[config.mk]
export PLATFORM = ihp-sg13g2
export DESIGN_NAME = inst_fetch
export DESIGN_NICKNAME = d
export VERILOG_FILES = /design/src/rtl/mips_defs.sv /design/src/rtl/pc_next.sv /design/src/rtl/inst_fetch.sv
export SDC_FILE = /design/constraint.sdc
export NUM_CORES = 1
export LEC_CHECK = 0
export ABC_AREA = 1
export CORE_MARGIN = 30
export CORE_UTILIZATION = 55
export DETAILED_ROUTE_END_ITERATION = 6
export DONT_BUFFER_PORTS = 1
export PLACE_DENSITY = 0.76
export RECOVER_POWER = 25
export SYNTH_ARGS = -nofsm -noshare
export SYNTH_HDL_FRONTEND = slang
export SYNTH_SLANG_ARGS = --single-unit
[constraint.sdc]
create_clock -name clk -period 2.1 [get_ports clk]
set_input_delay 0.105 -clock clk [delete_from_list [all_inputs] [get_ports clk]]
set_output_delay 0.105 -clock clk [all_outputs]
set_load 0.05 [all_outputs]
[src/rtl/mips_defs.sv]
// Shared definitions for the MIPS front end: fetch FSM encoding, reset vector
// and instruction field bounds.
package mips_defs;

  localparam int unsigned XLEN    = 32;
  localparam int unsigned OP_HI   = 31;
  localparam int unsigned OP_LO   = 26;
  localparam int unsigned JIDX_HI = 25;

  localparam logic [XLEN-1:0] RESET_PC_DEFAULT = 32'h0000_0000;

  typedef enum logic [2:0] {
    ST_IDLE  = 3'd0,
    ST_FETCH = 3'd1,
    ST_WAIT  = 3'd2,
    ST_VALID = 3'd3,
    ST_DRAIN = 3'd4
  } fetch_state_e;

endpackage

[src/rtl/pc_next.sv]
// Combinational next-PC select: flush > jump > taken branch > sequential.
module pc_next
  import mips_defs::*;
(
  input  logic [XLEN-1:0]  pc,
  input  logic             jump,
  input  logic [JIDX_HI:0] jump_index,
  input  logic             branch_taken,
  input  logic [XLEN-1:0]  branch_target,
  input  logic             flush,
  input  logic [XLEN-1:0]  flush_target,
  output logic [XLEN-1:0]  pc_plus4_c,
  output logic [XLEN-1:0]  next_pc_c
);

  assign pc_plus4_c = pc + XLEN'(4);

  always_comb begin
    next_pc_c = pc_plus4_c;
    if (flush) begin
      next_pc_c = {flush_target[XLEN-1:2], 2'b00};
    end else if (jump) begin
      next_pc_c = {pc_plus4_c[XLEN-1:28], jump_index, 2'b00};
    end else if (branch_taken) begin
      next_pc_c = {branch_target[XLEN-1:2], 2'b00};
    end
  end

endmodule

[src/rtl/inst_fetch.sv]
// Instruction fetch stage: single-outstanding imem request/response, latches the
// returned word for decode and steers the PC on consume or flush.
module inst_fetch
  import mips_defs::*;
#(
  parameter logic [31:0] RESET_PC = RESET_PC_DEFAULT
) (
  input  logic             clk,
  input  logic             rst,
  output logic             imem_req,
  output logic [XLEN-1:0]  imem_addr,
  input  logic             imem_rvalid,
  input  logic [XLEN-1:0]  imem_rdata,
  output logic [XLEN-1:0]  inst,
  output logic             inst_valid,
  output logic [XLEN-1:0]  pc,
  output logic [XLEN-1:0]  pc_plus4,
  input  logic             stall,
  input  logic             jump,
  input  logic [JIDX_HI:0] jump_index,
  input  logic             branch_taken,
  input  logic [XLEN-1:0]  branch_target,
  input  logic             flush,
  input  logic [XLEN-1:0]  flush_target
);

  fetch_state_e    state_q;
  fetch_state_e    state_d;
  logic            load_pc;
  logic            latch_inst;
  logic [XLEN-1:0] next_pc;

  pc_next u_pc_next (
    .pc            (pc),
    .jump          (jump),
    .jump_index    (jump_index),
    .branch_taken  (branch_taken),
    .branch_target (branch_target),
    .flush         (flush),
    .flush_target  (flush_target),
    .pc_plus4_c    (pc_plus4),
    .next_pc_c     (next_pc)
  );

  assign imem_addr = pc;

  always_ff @(posedge clk or posedge rst) begin
    if (rst) begin
      state_q <= ST_IDLE;
    end else begin
      state_q <= state_d;
    end
  end

  // Flush overrides everything; a response seen under flush is always dropped.
  always_comb begin
    state_d    = state_q;
    load_pc    = flush;
    latch_inst = 1'b0;
    unique case (state_q)
      ST_IDLE: begin
        state_d = ST_FETCH;
      end
      ST_FETCH: begin
        state_d = flush ? ST_DRAIN : ST_WAIT;
      end
      ST_WAIT: begin
        if (flush) begin
          state_d = imem_rvalid ? ST_FETCH : ST_DRAIN;
        end else if (imem_rvalid) begin
          state_d    = ST_VALID;
          latch_inst = 1'b1;
        end
      end
      ST_VALID: begin
        if (flush || !stall) begin
          state_d = ST_FETCH;
          load_pc = 1'b1;
        end
      end
      ST_DRAIN: begin
        if (!flush && imem_rvalid) begin
          state_d = ST_FETCH;
        end
      end
      default: begin
        state_d = ST_IDLE;
      end
    endcase
  end

  // Strobes are registered from the next state so they track state_q exactly.
  always_ff @(posedge clk or posedge rst) begin
    if (rst) begin
      pc         <= RESET_PC;
      inst       <= '0;
      inst_valid <= 1'b0;
      imem_req   <= 1'b0;
    end else begin
      if (load_pc) begin
        pc <= next_pc;
      end
      if (latch_inst) begin
        inst <= imem_rdata;
      end
      inst_valid <= (state_d == ST_VALID);
      imem_req   <= (state_d == ST_FETCH);
    end
  end

endmodule

After elaboration in Yosys (flattened, before gate mapping)

Cells that the tools add are included.
W data, S select, Z words.

$add $sub $neg: 1
Multipliers: 0
Divide/modulo/power cells: 0
$lt $le $gt $ge: 0
Equal/unequal tests: 6
Shift operators: 0
Muxes and demuxes: 15
Bitwise logic cells: 0
Reduce and logical (&&, ||, !) cells: 5

Operator list:

| operator                | count |
|---|---|
| $mux W32                | 3 |
| $add A32 B3 Y32 const B | 1 |
| $mux W3                 | 6 |
| $pmux W3 S5             | 1 |
| $eq A3 B2 Y1 const B    | 3 |
| $eq A3 B1 Y1 const B    | 2 |
| $mux W1                 | 5 |
| $eq A3 B3 Y1 const B    | 1 |
| $logic_not A3 Y1        | 1 |
| $logic_not A1 Y1        | 2 |
| $logic_and A1 B1 Y1     | 1 |
| $logic_or A1 B1 Y1      | 1 |

Register bits after elaboration: 69
Latch bits: 0
Bits in writable memories: 0
Memory bits (read-only): 0
Output and inout port bits: 130
Memories kept: 0

Longest topological paths before layout

Gate-level depths: netlist of the first run.

Depth in word-level cells: 5
Mapped depth: 16
Gate-level depth less buffers: 16

Cells and area by module

A second synthesis of the first run with hierarchy kept.

Cells, all modules: 580
Area total of the unflattened synthesis: 7956.9 um2

Modules (own cells, without submodules):

| module     | instances | cells an instance | area each (um2) |
|---|---|---|---|
| inst_fetch | 1         | 340               | 5777.0 |
| pc_next    | 1         | 240               | 2179.9 |

Least setup slack after synthesis of the first run

No wires, ideal clock.

Kind: register -> register
Start point: register pc[2], in the netlist imem_addr[2]
End point: register pc[29], in the netlist imem_addr[29]
Arrival time: 2.602 ns
Data required time: 1.971 ns
Setup slack: -0.631 ns
Cell stages (with the launch flop): 15
Buffers on the path: 0
Cells stage by stage: dfrbpq_1 > nand3_1 > nor3_2 > nand4_1 > nor3_2 > nand4_1 > nor3_2 > nand4_1 > nor3_2 > nand4_1 > nor3_2 > nand2_1 > xnor2_1 > nor2_1 > o21ai_1

Cells in the longest elaborated chain, start to end: 4

RTL lines:

| element                | line              | text |
|---|---|---|
| from (decl)            | inst_fetch.sv:16  | `output logic [XLEN-1:0] pc,` |
| from (signal assigned) | inst_fetch.sv:101 | `pc <= next_pc;` |
| $add A32 B3 Y32 *      | pc_next.sv:16     | `assign pc_plus4_c = pc + XLEN'(4);` |
| net pc_plus4[29]       | inst_fetch.sv:17  | `output logic [XLEN-1:0] pc_plus4,` |
| $mux W32               | pc_next.sv:24     | `end else if (branch_taken) begin` |
| $mux W32 *             | pc_next.sv:22     | `end else if (jump) begin` |
| $mux W32 *             | pc_next.sv:20     | `if (flush) begin` |

Mark *: on every way through the listed nets, which the timed path passes. The rest lies on a longest branch.
A chain may end at the register's enable or synchronous reset.

Worst setup path in the final report of the first run

Start point: register pc[2], in the netlist imem_addr[2]
End point: output port pc_plus4[30]

Cells in the longest elaborated chain, start to end: 1

RTL lines:

| element         | line |
|---|---|
| $add A32 B3 Y32 | pc_next.sv:16 |
| to (decl)       | inst_fetch.sv:17 |

No other way between the ends.

==> results by group, run 1 <==
Global routing
  • Global Route Metal2 Usage: 26.0%
  • Largest net degree at the start of global routing: 47
  • GR Util Metal4: 0.757%
  • First-pass GRT wire length: 35300 um
  • Vias in the first global route: 4213
  • GR peak layer: Metal2
  • Overall Global Routing Usage: 10.7%
  • GRT Metal3 Usage: 17.1%
  • GR Overflow Total: 0
  • Initial antenna violation count: 0

Yosys
  • Mux cell area share after synthesis: 8.28%
  • #FFs+latches synth: 67
  • Yosys top cell by area: dfrbpq_1
  • Top-count cell post-synth: dfrbpq_1
  • Compound-Gate Fraction of Synth Area: 14.6%
  • XOR/XNOR Fraction of Synth Area: 3.73%
  • Synth Cell Area: 7010 um2
  • Largest cells by area after synthesis: dfrbpq_1 47%, mux2_1 8.3%, buf_1 6.3%
  • Simple-gate portion of the synthesized area: 16.9%
  • Synth warn: 1
  • Top cell type's share of synthesized area: 46.8%
  • Synth unique cells: 22
  • Top FF cell, synth: dfrbpq_1
  • Cells after synthesis: 465
  • Register area share after synthesis: 46.8%
  • Largest family of logic cells by synthesized area: simple AND/OR/NAND/NOR gates
  • Most frequent cells after synthesis: 67 x dfrbpq_1, 61 x buf_1, 57 x nand2_1, 42 x inv_1, 37 x a21oi_1
  • Avg Inst Size Synth: 15.1 um2

Final layout
  • Area of the multi-input gates: 3180 um2
  • FF+latch area: 3290 um2
  • Non-Filler Instances: 665
  • Fillers: 461
  • Final #Nets: 783
  • Share of cells above drive strength 1: 12.3%
  • Antenna Cells: 0
  • Post-Route Utilization: 79.2%
  • Area growth syn-to-layout: 39.0%

Power
  • Pwr dens: 564 nW/um2
  • Peak VDD IR: 0.0165 V
  • Tot Pwr: 5.50 mW
  • Leak: 252 nW

STA
  • Tightest Pin Transition: 568 ps
  • Period utilization: 122%
  • Setup TNS: -5290 ps
  • Slew Viols, Final: 0
  • Setup Viol. Count Final: 22
  • Fmax: 390 MHz
  • Slack of the critical path: -464 ps
  • RSZ-0062 raised after global routing: yes
  • Clock skew: 7.38 ps
  • Max-fanout violation count: 1
  • Hold Fails Final Rpt: 0
  • Min cycle time layout: 2560 ps
  • Max_slew headroom: 77.3%

Floorplan
  • Tap cells: 0
  • Starting Density: 57.0%
  • Core box area: 12300 um2
  • Die area: 29900 um2
  • Die H: 173 um
  • Die W: 173 um
  • Cell Rows: 29
  • Ports: 259

Critical path
  • Critical Path AT: 2460 ps
  • R2R setup slack: -320 ps
  • Worst Path Required: 2000 ps
  • WS Path Type: register to primary output
  • Worst R2R Path Depth: 17
  • Crit Path Max Fanout: 4
  • CP Capture Type: primary output
  • Crit start category: register

CTS
  • Clk root buf: buf_4
  • H-tree Lvls: 4
  • Clk Latency, worst-skew pair: 330 ps
  • Total CTS buffers: 17
  • Clock Path Buffers: 2
  • CTS tree: built
  • Clk sink count: 67
  • CTS clock-pin slew for the worst setup and hold paths: 30 ps

Detailed routing
  • Vias per cell: 6.45
  • Routed wire length: 25000 um
  • Via count: 4291
  • Wirelength per Cell: 37.6 um
  • Router iterations before antenna repair: 5
  • Routed Antenna Nets: 0
  • DRT iter0 DRCs: 326
  • Residual DRC: 0

Placement
  • Placed cells: 521
  • Dpl hpwl: 17500 um
  • Placer Congestion: 0.605
  • PortBufs: 0

Worst hold path
  • Worst hold path depth: 3
  • Hold Path Class: input pin to register

Status
  • Violated checks: fanout limit, setup timing
  • Status: finished, violations left

Flow run
  • Max_cap viols: 0
[where the power goes]
group | switching, mW | total [mW] | internal [mW]
Clock | 0.390 | 0.981 | 0.591
Combinational | 1.01 | 1.53 | 0.521
Sequential | 0.708 | 2.99 | 2.28
[state kept, by name, indices dropped and copies added (netlist names)]
name	flops
inst	32
state_q	3
inst_valid	1
imem_addr	30
imem_req	1
[routing by layer]
layer / part of all wire (%) / wire length, um / vias up
Metal2: 49 / 12100 / 2094
Metal5: 0 / 0 / -
Metal3: 46 / 11400 / 212
Metal4: 5.9 / 1490 / 2
Metal1: - / - / 1983
[metrics by stage]
stage / area (um2) / hold WS, ps / setup slack (ps)
2_1_floorplan: 7080 / 236 / -631
3_3_place_gp: 7540 / 238 / -77.3
4_1_cts: 9620 / 6.82 / -379
3_5_place_dp: 7540 / 215 / -201
6_report: 9750 / 22.2 / -464
5_1_grt: 9750 / 14.5 / -617
[worst paths after layout]
| check | to | from |
|---|---|---|
| worst max-delay path | pc_plus4[30] | imem_addr[2] |
| worst min-delay path | imem_addr[27] | flush_target[27] |
| worst max register to register | imem_addr[28] | imem_addr[2] |
| worst min register to register | imem_addr[6] | imem_addr[6] |
| max in group asynchronous | imem_addr[26] | rst |
| min in group asynchronous | inst[30] | rst |
[cell usage in the layout (no fill, tap or decap)]
cell           Yosys  final
nor2_2             0      4
nand2_1           57     46
buf_4              0      3
buf_2              0      9
nand2b_1           9      9
a21o_1             5      5
a22oi_1           34     34
inv_4              0      1
buf_1             61    131
dlygate4sd3_1      0     69
nor2_1            21     17
inv_1             42     52
nand4_1           10     10
nor2b_2            0      2
nor3_2             5     10
dfrbpq_2           0      3
o21ai_1           28     28
xnor2_1           17     17
nand3b_1           1      1
tielo              1      6
a21oi_1           37     33
mux2_1            32     32
dfrbpq_1          67     64
a21oi_2            0      4
nand3_1           24     24
nand2_2            1     12
xor2_1             1      1
nor2b_1            6      4
buf_8              0     31
and2_2             0      1
inv_2              0      2
[critical path: stages, from the launching register on]
cell and delay (ps):
dfrbpq_2 190, nand3_1 130, nor3_2 140, nand4_1 180, nor3_2 120, nand4_1 120, buf_2 110, nor3_2 90
nand4_1 150, nor3_2 110, nand4_1 110, buf_2 110, nor3_2 160, nand3_1 160, buf_1 120, nand2_2 60
inv_4 70
[logic make-up (layout without fill, tap and decap cells)]
family,Yosys count,after routing
AOI/OAI and AO/OA,104,104
DFF,67,67
and+or+nand+nor,140,140
other,1,6
muxes,32,32
buffers and inverters,103,298
xor gates and xnor gates,18,18
[layout make-up]
class,count,share of cell area [%]
clock buffers,17,4.02
inverters,42,2.44
tie cells,6,0.447
flip-flops and latches,67,33.7
multi-input cells,294,32.6
clock inverters,13,0.726
repair buffers,226,26.1
[timing repair]
action                                  CTS  global route
hold buffers                             69             0
hold endpoints to repair                 66             0
setup buffers                            51            19
pin swaps                                12            20
endpoints found under the setup margin   21            33
resized for setup                        35            30
(Power assumes the default switching activity.)
==> run 2, diff against run 1 <==
CORE_ASPECT_RATIO = 0.75   (was default)
SETUP_SLACK_MARGIN = 0.5   (was default)
==> results by group, run 2 (synthesis gave the netlist of run 1 again) <==
CTS
  • Clk sink count: 67 (unchanged)
  • Clock Path Buffers: 2 (unchanged)
  • Clk Latency, worst-skew pair: 330 ps (about the same)
  • CTS tree: built
  • CTS clock-pin slew for the worst setup and hold paths: 30 ps (about the same)
  • H-tree Lvls: 4 (unchanged)
  • Clk root buf: buf_4
  • Total CTS buffers: 17 (unchanged)

Detailed routing
  • Routed wire length: 28300 um (+13%)
  • Router iterations before antenna repair: 5 (unchanged)
  • Vias per cell: 6.66 (+3.2%)
  • Wirelength per Cell: 38.6 um (+2.5%)
  • Via count: 4890 (+14%)
  • DRT iter0 DRCs: 677 (+110%)
  • Residual DRC: 0 (unchanged)
  • Routed Antenna Nets: 0 (unchanged)

Floorplan
  • Die W: 190 um (+10%)
  • Cell Rows: 25 (-14%)
  • Ports: 259 (unchanged)
  • Die H: 158 um (-8.7%)
  • Tap cells: 0 (unchanged)
  • Core box area: 12300 um2 (-0.16%)
  • Starting Density: 57.1% (+0.092 points)
  • Die area: 30000 um2 (+0.47%)

Critical path
  • Critical Path AT: 2660 ps (+200 ps)
  • Reg-to-Reg Start: imem_addr[2]
  • WS Path Type: register to primary output
  • Worst Setup SP: imem_addr[2]
  • Worst Path Required: 2000 ps (about the same)
  • Crit-path max cell delay: 230 ps (+40 ps)
  • R2R setup slack: -600 ps (-280 ps)
  • Most used cell, CP: buf_1
  • Worst r2r dst: imem_addr[18]
  • Crit-path cells: nand3_1 > nor3_2 > nand4_1 > buf_1 > buf_1 > buf_1 > buf_2 > buf_2 > buf_2 > buf_1 > buf_1 > buf_1 > buf_1 > buf_1 > buf_1 > buf_2 > buf_2 > buf_2 > buf_1 > buf_1 > buf_2 > xnor2_1 > buf_8
  • Critical Path Slowest Stage Cell: nand4_1
  • Crit start category: register
  • Worst R2R Path Depth: 23 (+6)
  • Worst Setup EP: pc_plus4[10]
  • CP Capture Type: primary output
  • Crit Path Max Fanout: 4 (unchanged)

Power
  • Pint: 3.44 mW (+1.6%)
  • Leak: 219 nW (-13%)
  • Sw Share: 38.2% (-0.12 points)
  • Sw power: 2.13 mW (+1.1%)
  • Share of total power in combinational logic: 28.7% (+0.9 points)
  • Peak VDD IR: 0.00510 V (-69%)
  • Clock power share: 17.6% (-0.2 points)
  • Pwr dens: 527 nW/um2 (-6.4%)
  • Reg power frac: 53.7% (-0.6 points)

Placement
  • Dpl hpwl: 17900 um (+2.4%)
  • Placed cells: 523 (+0.38%)
  • PortBufs: 0 (unchanged)
  • Post-placement setup slack: -225 ps (-23.6 ps)
  • Placer Congestion: 0.576 (-4.8%)

STA
  • Slew Viols, Final: 0 (unchanged)
  • Setup Viol. Count Final: 36 (+64%)
  • Max_slew headroom: 78.3% (+0.97 points)
  • Final Hold Slack: 6.45 ps (-15.7 ps)
  • Hold Fails Final Rpt: 0 (unchanged)
  • Period utilization: 132% (+9.7 points)
  • Fmax: 361 MHz (-7.3%)
  • Tightest Pin Transition: 544 ps (-24.2 ps)
  • Min cycle time layout: 2770 ps (+203 ps)
  • RSZ-0062 raised after global routing: yes
  • Slack of the critical path: -667 ps (-203 ps)
  • Max-fanout violation count: 1 (unchanged)
  • Clock skew: 2.85 ps (-4.52 ps)

Final layout
  • Final #Nets: 852 (+8.8%)
  • Largest register FFs: 32 (unchanged)
  • Most flops, register: inst
  • Area of the multi-input gates: 3290 um2 (+3.8%)
  • Fillers: 387 (-16%)
  • FF+latch area: 3290 um2 (about the same)
  • Non-Filler Instances: 734 (+10%)
  • Share of cells above drive strength 1: 17.8% (+5.5 points)
  • Most frequent cells in the layout: 175 x buf_1, 68 x dlygate4sd3_1, 65 x dfrbpq_1
  • Area growth syn-to-layout: 50.6%
  • Antenna Cells: 0 (unchanged)
  • Commonest non-fill, non-tap cell in the layout: buf_1

Global routing
  • Overall Global Routing Usage: 11.2% (+0.56 points)
  • Largest net degree at the start of global routing: 37 (-21%)
  • Vias in the first global route: 4381 (+4.0%)
  • GR Overflow Total: 0 (unchanged)
  • First-pass GRT wire length: 36500 um (+3.4%)
  • Initial antenna violation count: 0 (unchanged)

Flow run
  • Max_cap viols: 0 (unchanged)

Worst hold path
  • Hold Path Class: input pin to register
  • Hold_sp: flush_target[27]

Status
  • Violated checks: fanout limit, setup timing
  • Status: finished, violations left
-- run 2: cell count changes in the layout (fill, tap and decap cells not counted), sizes merged --
cell / delta
dlygate4sd3: -1
buf: +69
dlygate4sd2: +1
-- run 2: critical path: cells and delay by family (launching register included) --
| kind | cells | cell delay [ps] |
|---|---|---|
| xor gates and xnor gates | 1 | 150 |
| buffers and inverters | 19 | 1470 |
| DFF | 1 | 220 |
| and+or+nand+nor | 3 | 490 |
-- run 2: timing repair --
action / 4_1_cts / 5_1_grt
setup endpoints to repair: 39 / 47
hold endpoints to repair: 65 / 0
hold buffers: 69 / 0
gates resized for setup: 55 / 70
setup buffers: 82 / 25
pin swaps: 11 / 21
-- run 2: worst min-delay path by stage --
stage / end / slack (ps) / depth (start not counted)
after floorplan: imem_addr[28] / 240 / 2
after global placement: state_q[1] / 230 / 1
after detailed placement: state_q[1] / 230 / 1
after CTS: imem_addr[26] / 2 / 3
after global routing: imem_addr[26] / 5 / 3
final: imem_addr[27] / 6 / 3
-- run 2: metrics by stage --
step	power [mW]	area, um2	util (%)	setup TNS [ps]
floorplan	3.93	7090	-	-6620
global placement	4.25	7580	61.7	-238
detailed placement	4.29	7580	61.7	-1480
CTS	5.44	10000	81.5	-6410
global route	5.75	10600	85.9	-21810
finish	5.57	10600	85.9	-16650
-- run 2: final cells by class --
type	instances	share of cell area, %
clock buffers	17	3.71
clock inverters	13	0.670
inverters	42	2.30
multi-input cells	294	31.2
flip-flops and latches	67	31.1
tie cells	6	0.412
repair buffers	295	30.6
-- run 2: power by group through the flow --
stage	Clock (mW)	Combinational [mW]	Sequential [mW]
finish	0.980	1.60	2.99
global placement	0	1.25	3.00
detailed placement	0	1.28	3.01
floorplan	0	0.864	3.07
CTS	0.977	1.47	3.00
global route	1.03	1.68	3.04
-- run 2: per-layer routing --
metal   share of wire [%]  global-route usage (%)  wire, um
Metal5              0.074                       0        21
Metal4                 12                   0.395      3350
Metal3                 37                    15.1     10400
Metal2                 51                    31.7     14500
==> run 3, diff against run 2 <==
ABC_AREA = default   (was 1)
CORE_ASPECT_RATIO = 1.4   (was 0.75)
PLACE_DENSITY = 0.75   (was 0.76)
==> results by group, run 3 <==
Status
  • Status: finished, violations left
  • Violated checks: hold timing, fanout limit

Worst hold path
  • Hold Path Class: input pin to register
  • Hold_sp: flush
  • Worst hold path depth: 2 (-1)
  • Worst Hold Path EP: imem_addr[27]

STA
  • Hold Fails Final Rpt: 8 (+8)
  • Max_slew headroom: 76.2% (-2.1 points)
  • RSZ-0062 raised after global routing: yes
  • Setup TNS: 0 ps (+16650 ps)
  • Tightest Pin Transition: 596 ps (+52.6 ps)
  • Max-fanout violation count: 1 (unchanged)
  • Clock skew: 6.10 ps (+3.25 ps)
  • Slew Viols, Final: 0 (unchanged)
  • Period utilization: 80.9% (-51 points)
  • Setup Viol. Count Final: 0 (-100%)
  • Fmax: 589 MHz (+63%)
  • Min cycle time layout: 1700 ps (-1070 ps)
  • Final Hold Slack: -14.4 ps (-20.8 ps)

Power
  • Tot Pwr: 6.20 mW (+11%)
  • Peak VDD IR: 0.0128 V (+150%)
  • Sw Share: 35.4% (-2.8 points)
  • Pwr dens: 584 nW/um2 (+11%)
  • Leak: 323 nW (+47%)
  • Pint: 4.00 mW (+16%)
  • Reg power frac: 48.3% (-5.4 points)
  • Clock power share: 26.6% (+9.0 points)
  • Share of total power in combinational logic: 25.1% (-3.6 points)
  • Sw power: 2.19 mW (+2.9%)

CTS
  • CTS clock-pin slew for the worst setup and hold paths: 30 ps (about the same)
  • Clk Latency, worst-skew pair: 290 ps (-40 ps)
  • CTS tree: built
  • Total CTS buffers: 17 (unchanged)
  • Clock Path Buffers: 2 (unchanged)
  • Clk root buf: buf_8
  • Clk sink count: 67 (unchanged)
  • H-tree Lvls: 4 (unchanged)

Detailed routing
  • Wirelength per Cell: 41.5 um (+7.7%)
  • Via count: 4734 (-3.2%)
  • Routed Antenna Nets: 0 (unchanged)
  • Vias per cell: 7.07 (+6.1%)
  • Router iterations before antenna repair: 4 (-1)
  • Residual DRC: 0 (unchanged)
  • Routed wire length: 27800 um (-1.7%)
  • DRT iter0 DRCs: 421 (-38%)

Yosys
  • #FFs+latches synth: 67 (unchanged)
  • Synth warn: 1 (unchanged)
  • Synth Cell Area: 8000 um2 (+14%)
  • Yosys top cell by area: dfrbpq_1
  • Register area share after synthesis: 41.0% (-5.8 points)
  • Top-count cell post-synth: buf_1
  • Synth unique cells: 32 (+45%)
  • Cells after synthesis: 527 (+13%)
  • Avg Inst Size Synth: 15.2 um2 (+0.67%)
  • Largest cells by area after synthesis: dfrbpq_1 41%, mux2_1 10%, buf_1 6.5%
  • Most frequent cells after synthesis: 72 x buf_1, 67 x dfrbpq_1, 44 x mux2_1, 38 x nand2_1, 38 x o21ai_1
  • Top FF cell, synth: dfrbpq_1
  • Top cell type's share of synthesized area: 41.0% (-5.8 points)

Final layout
  • Most flops, register: inst
  • Area growth syn-to-layout: 32.6%
  • Final #Nets: 788 (-7.5%)
  • Fillers: 574 (+48%)
  • Non-Filler Instances: 670 (-8.7%)
  • Largest register FFs: 32 (unchanged)
  • Most frequent cells in the layout: 76 x buf_1, 68 x dlygate4sd3_1, 66 x dfrbpq_1
  • Share of cells above drive strength 1: 12.7% (-5.2 points)
  • Commonest non-fill, non-tap cell in the layout: buf_1
  • Antenna Cells: 0 (unchanged)

Global routing
  • Largest net degree at the start of global routing: 44 (+19%)
  • GR Util Metal4: 0.852% (+0.46 points)
  • GR peak layer: Metal2
  • Overall Global Routing Usage: 11.0% (-0.21 points)
  • GRT Metal3 Usage: 17.3% (+2.2 points)
  • GR Overflow Total: 0 (unchanged)
  • Global Route Metal2 Usage: 27.0% (-4.6 points)
  • Vias in the first global route: 4429 (+1.1%)
  • First-pass GRT wire length: 38500 um (+5.5%)
  • Initial antenna violation count: 0 (unchanged)

Flow run
  • Max_cap viols: 0 (unchanged)

Critical path
  • Crit-path max cell delay: 210 ps (-20 ps)
  • Critical Path Slowest Stage Cell: and4_2
  • Worst Path Required: 2000 ps (about the same)
  • Delay-heaviest family, CP: simple AND/OR/NAND/NOR gates
  • Crit-path cells: and4_2 > nand4_1 > buf_2 > buf_1 > buf_1 > nor4_2 > xor2_1 > buf_8
  • Worst R2R Path Depth: 8 (-65%)
  • CP Capture Type: primary output
  • Reg-to-Reg Start: imem_addr[14]
  • Crit Path Max Fanout: 3 (-1)
  • Crit start category: register
  • Critical Path AT: 1590 ps (-1070 ps)
  • Most used cell, CP: buf_1
  • WS Path Type: register to primary output
  • Worst r2r dst: imem_addr[22]
  • R2R setup slack: 540 ps (+1140 ps)
  • CP bufs+invs: 4 (-15)

Floorplan
  • Die area: 32800 um2 (+9.3%)
  • Core box area: 14200 um2 (+15%)
  • Cell Rows: 37 (+48%)
  • Die W: 162 um (-15%)
  • Tap cells: 0 (unchanged)
  • Ports: 259 (unchanged)
  • Starting Density: 56.5% (-0.56 points)
  • Die H: 203 um (+28%)

Placement
  • PortBufs: 0 (unchanged)
  • Placer Congestion: 0.628 (+9.0%)
  • Dpl hpwl: 20000 um (+11%)
  • Placed cells: 547 (+4.6%)
==> run 3: cell count changes in the layout (fill, tap and decap cells not counted), moves of 14 or more <==
cell / delta
a21oi_2: -17
a22oi_1: -14
nand2_2: -16
buf_1: -99
buf_16: +16
a21oi_1: +17
buf_8: -26
==> run 3: repair_timing <==
item,4_1_cts,5_1_grt
gates resized for setup,28,36
setup endpoints to repair,33,33
setup buffers,12,12
hold buffers,68,0
pin swaps,5,17
hold endpoints to repair,57,0
==> run 3: cells by family after synthesis <==
logic type,Yosys count,share of synthesized area (%)
other cells,1,0.0907
buf+inv,110,10.0
flops,67,41.0
simple gates,159,18.7
compound gates,119,15.3
xor+xnor,27,4.90
mux,44,9.98
==> run 3: cell type report <==
cell class                      instances  area (um2)  area share, %
Inverter                               32         176           1.66
Tie cell                                6        43.5          0.410
Sequential cell                        67        3280           31.0
Clock inverter                         13        70.8          0.667
Multi-Input combinational cell        349        3990           37.6
Timing Repair Buffer                  186        2290           21.6
Clock buffer                           17         749           7.06
==> run 3: routing by layer <==
layer	share of wire [%]	wire length (um)
Metal2	47	13100
Metal3	45	12600
Metal5	0.025	7
Metal4	7.5	2090
==> run 3: power by group through the flow <==
stage	Combinational [mW]	Clock, mW	Sequential (mW)
after floorplan	0.936	0	3.07
after global placement	1.31	0	2.99
after detailed placement	1.34	0	3.00
after CTS	1.47	1.66	2.99
after global routing	1.65	1.72	3.04
final	1.55	1.65	2.99
==> run 3: stage by stage <==
step           area [um2]  utilization, %  setup WS [ps]
6_report            10600            74.9            401
4_1_cts             10300            72.9            431
2_1_floorplan        8050               -            213
3_3_place_gp         8220            58.0            478
3_5_place_dp         8220            58.0            447
5_1_grt             10600            74.9            309
==> run 3: worst max-delay path by stage <==
stage	start	end	depth (start not counted)
2_1_floorplan	imem_addr[2]	imem_addr[28]	8
3_3_place_gp	imem_addr[2]	imem_addr[21]	5
3_5_place_dp	state_q[1]	inst[21]	6
4_1_cts	imem_addr[5]	pc_plus4[27]	9
5_1_grt	imem_addr[14]	pc_plus4[27]	9
6_report	imem_addr[14]	pc_plus4[28]	8
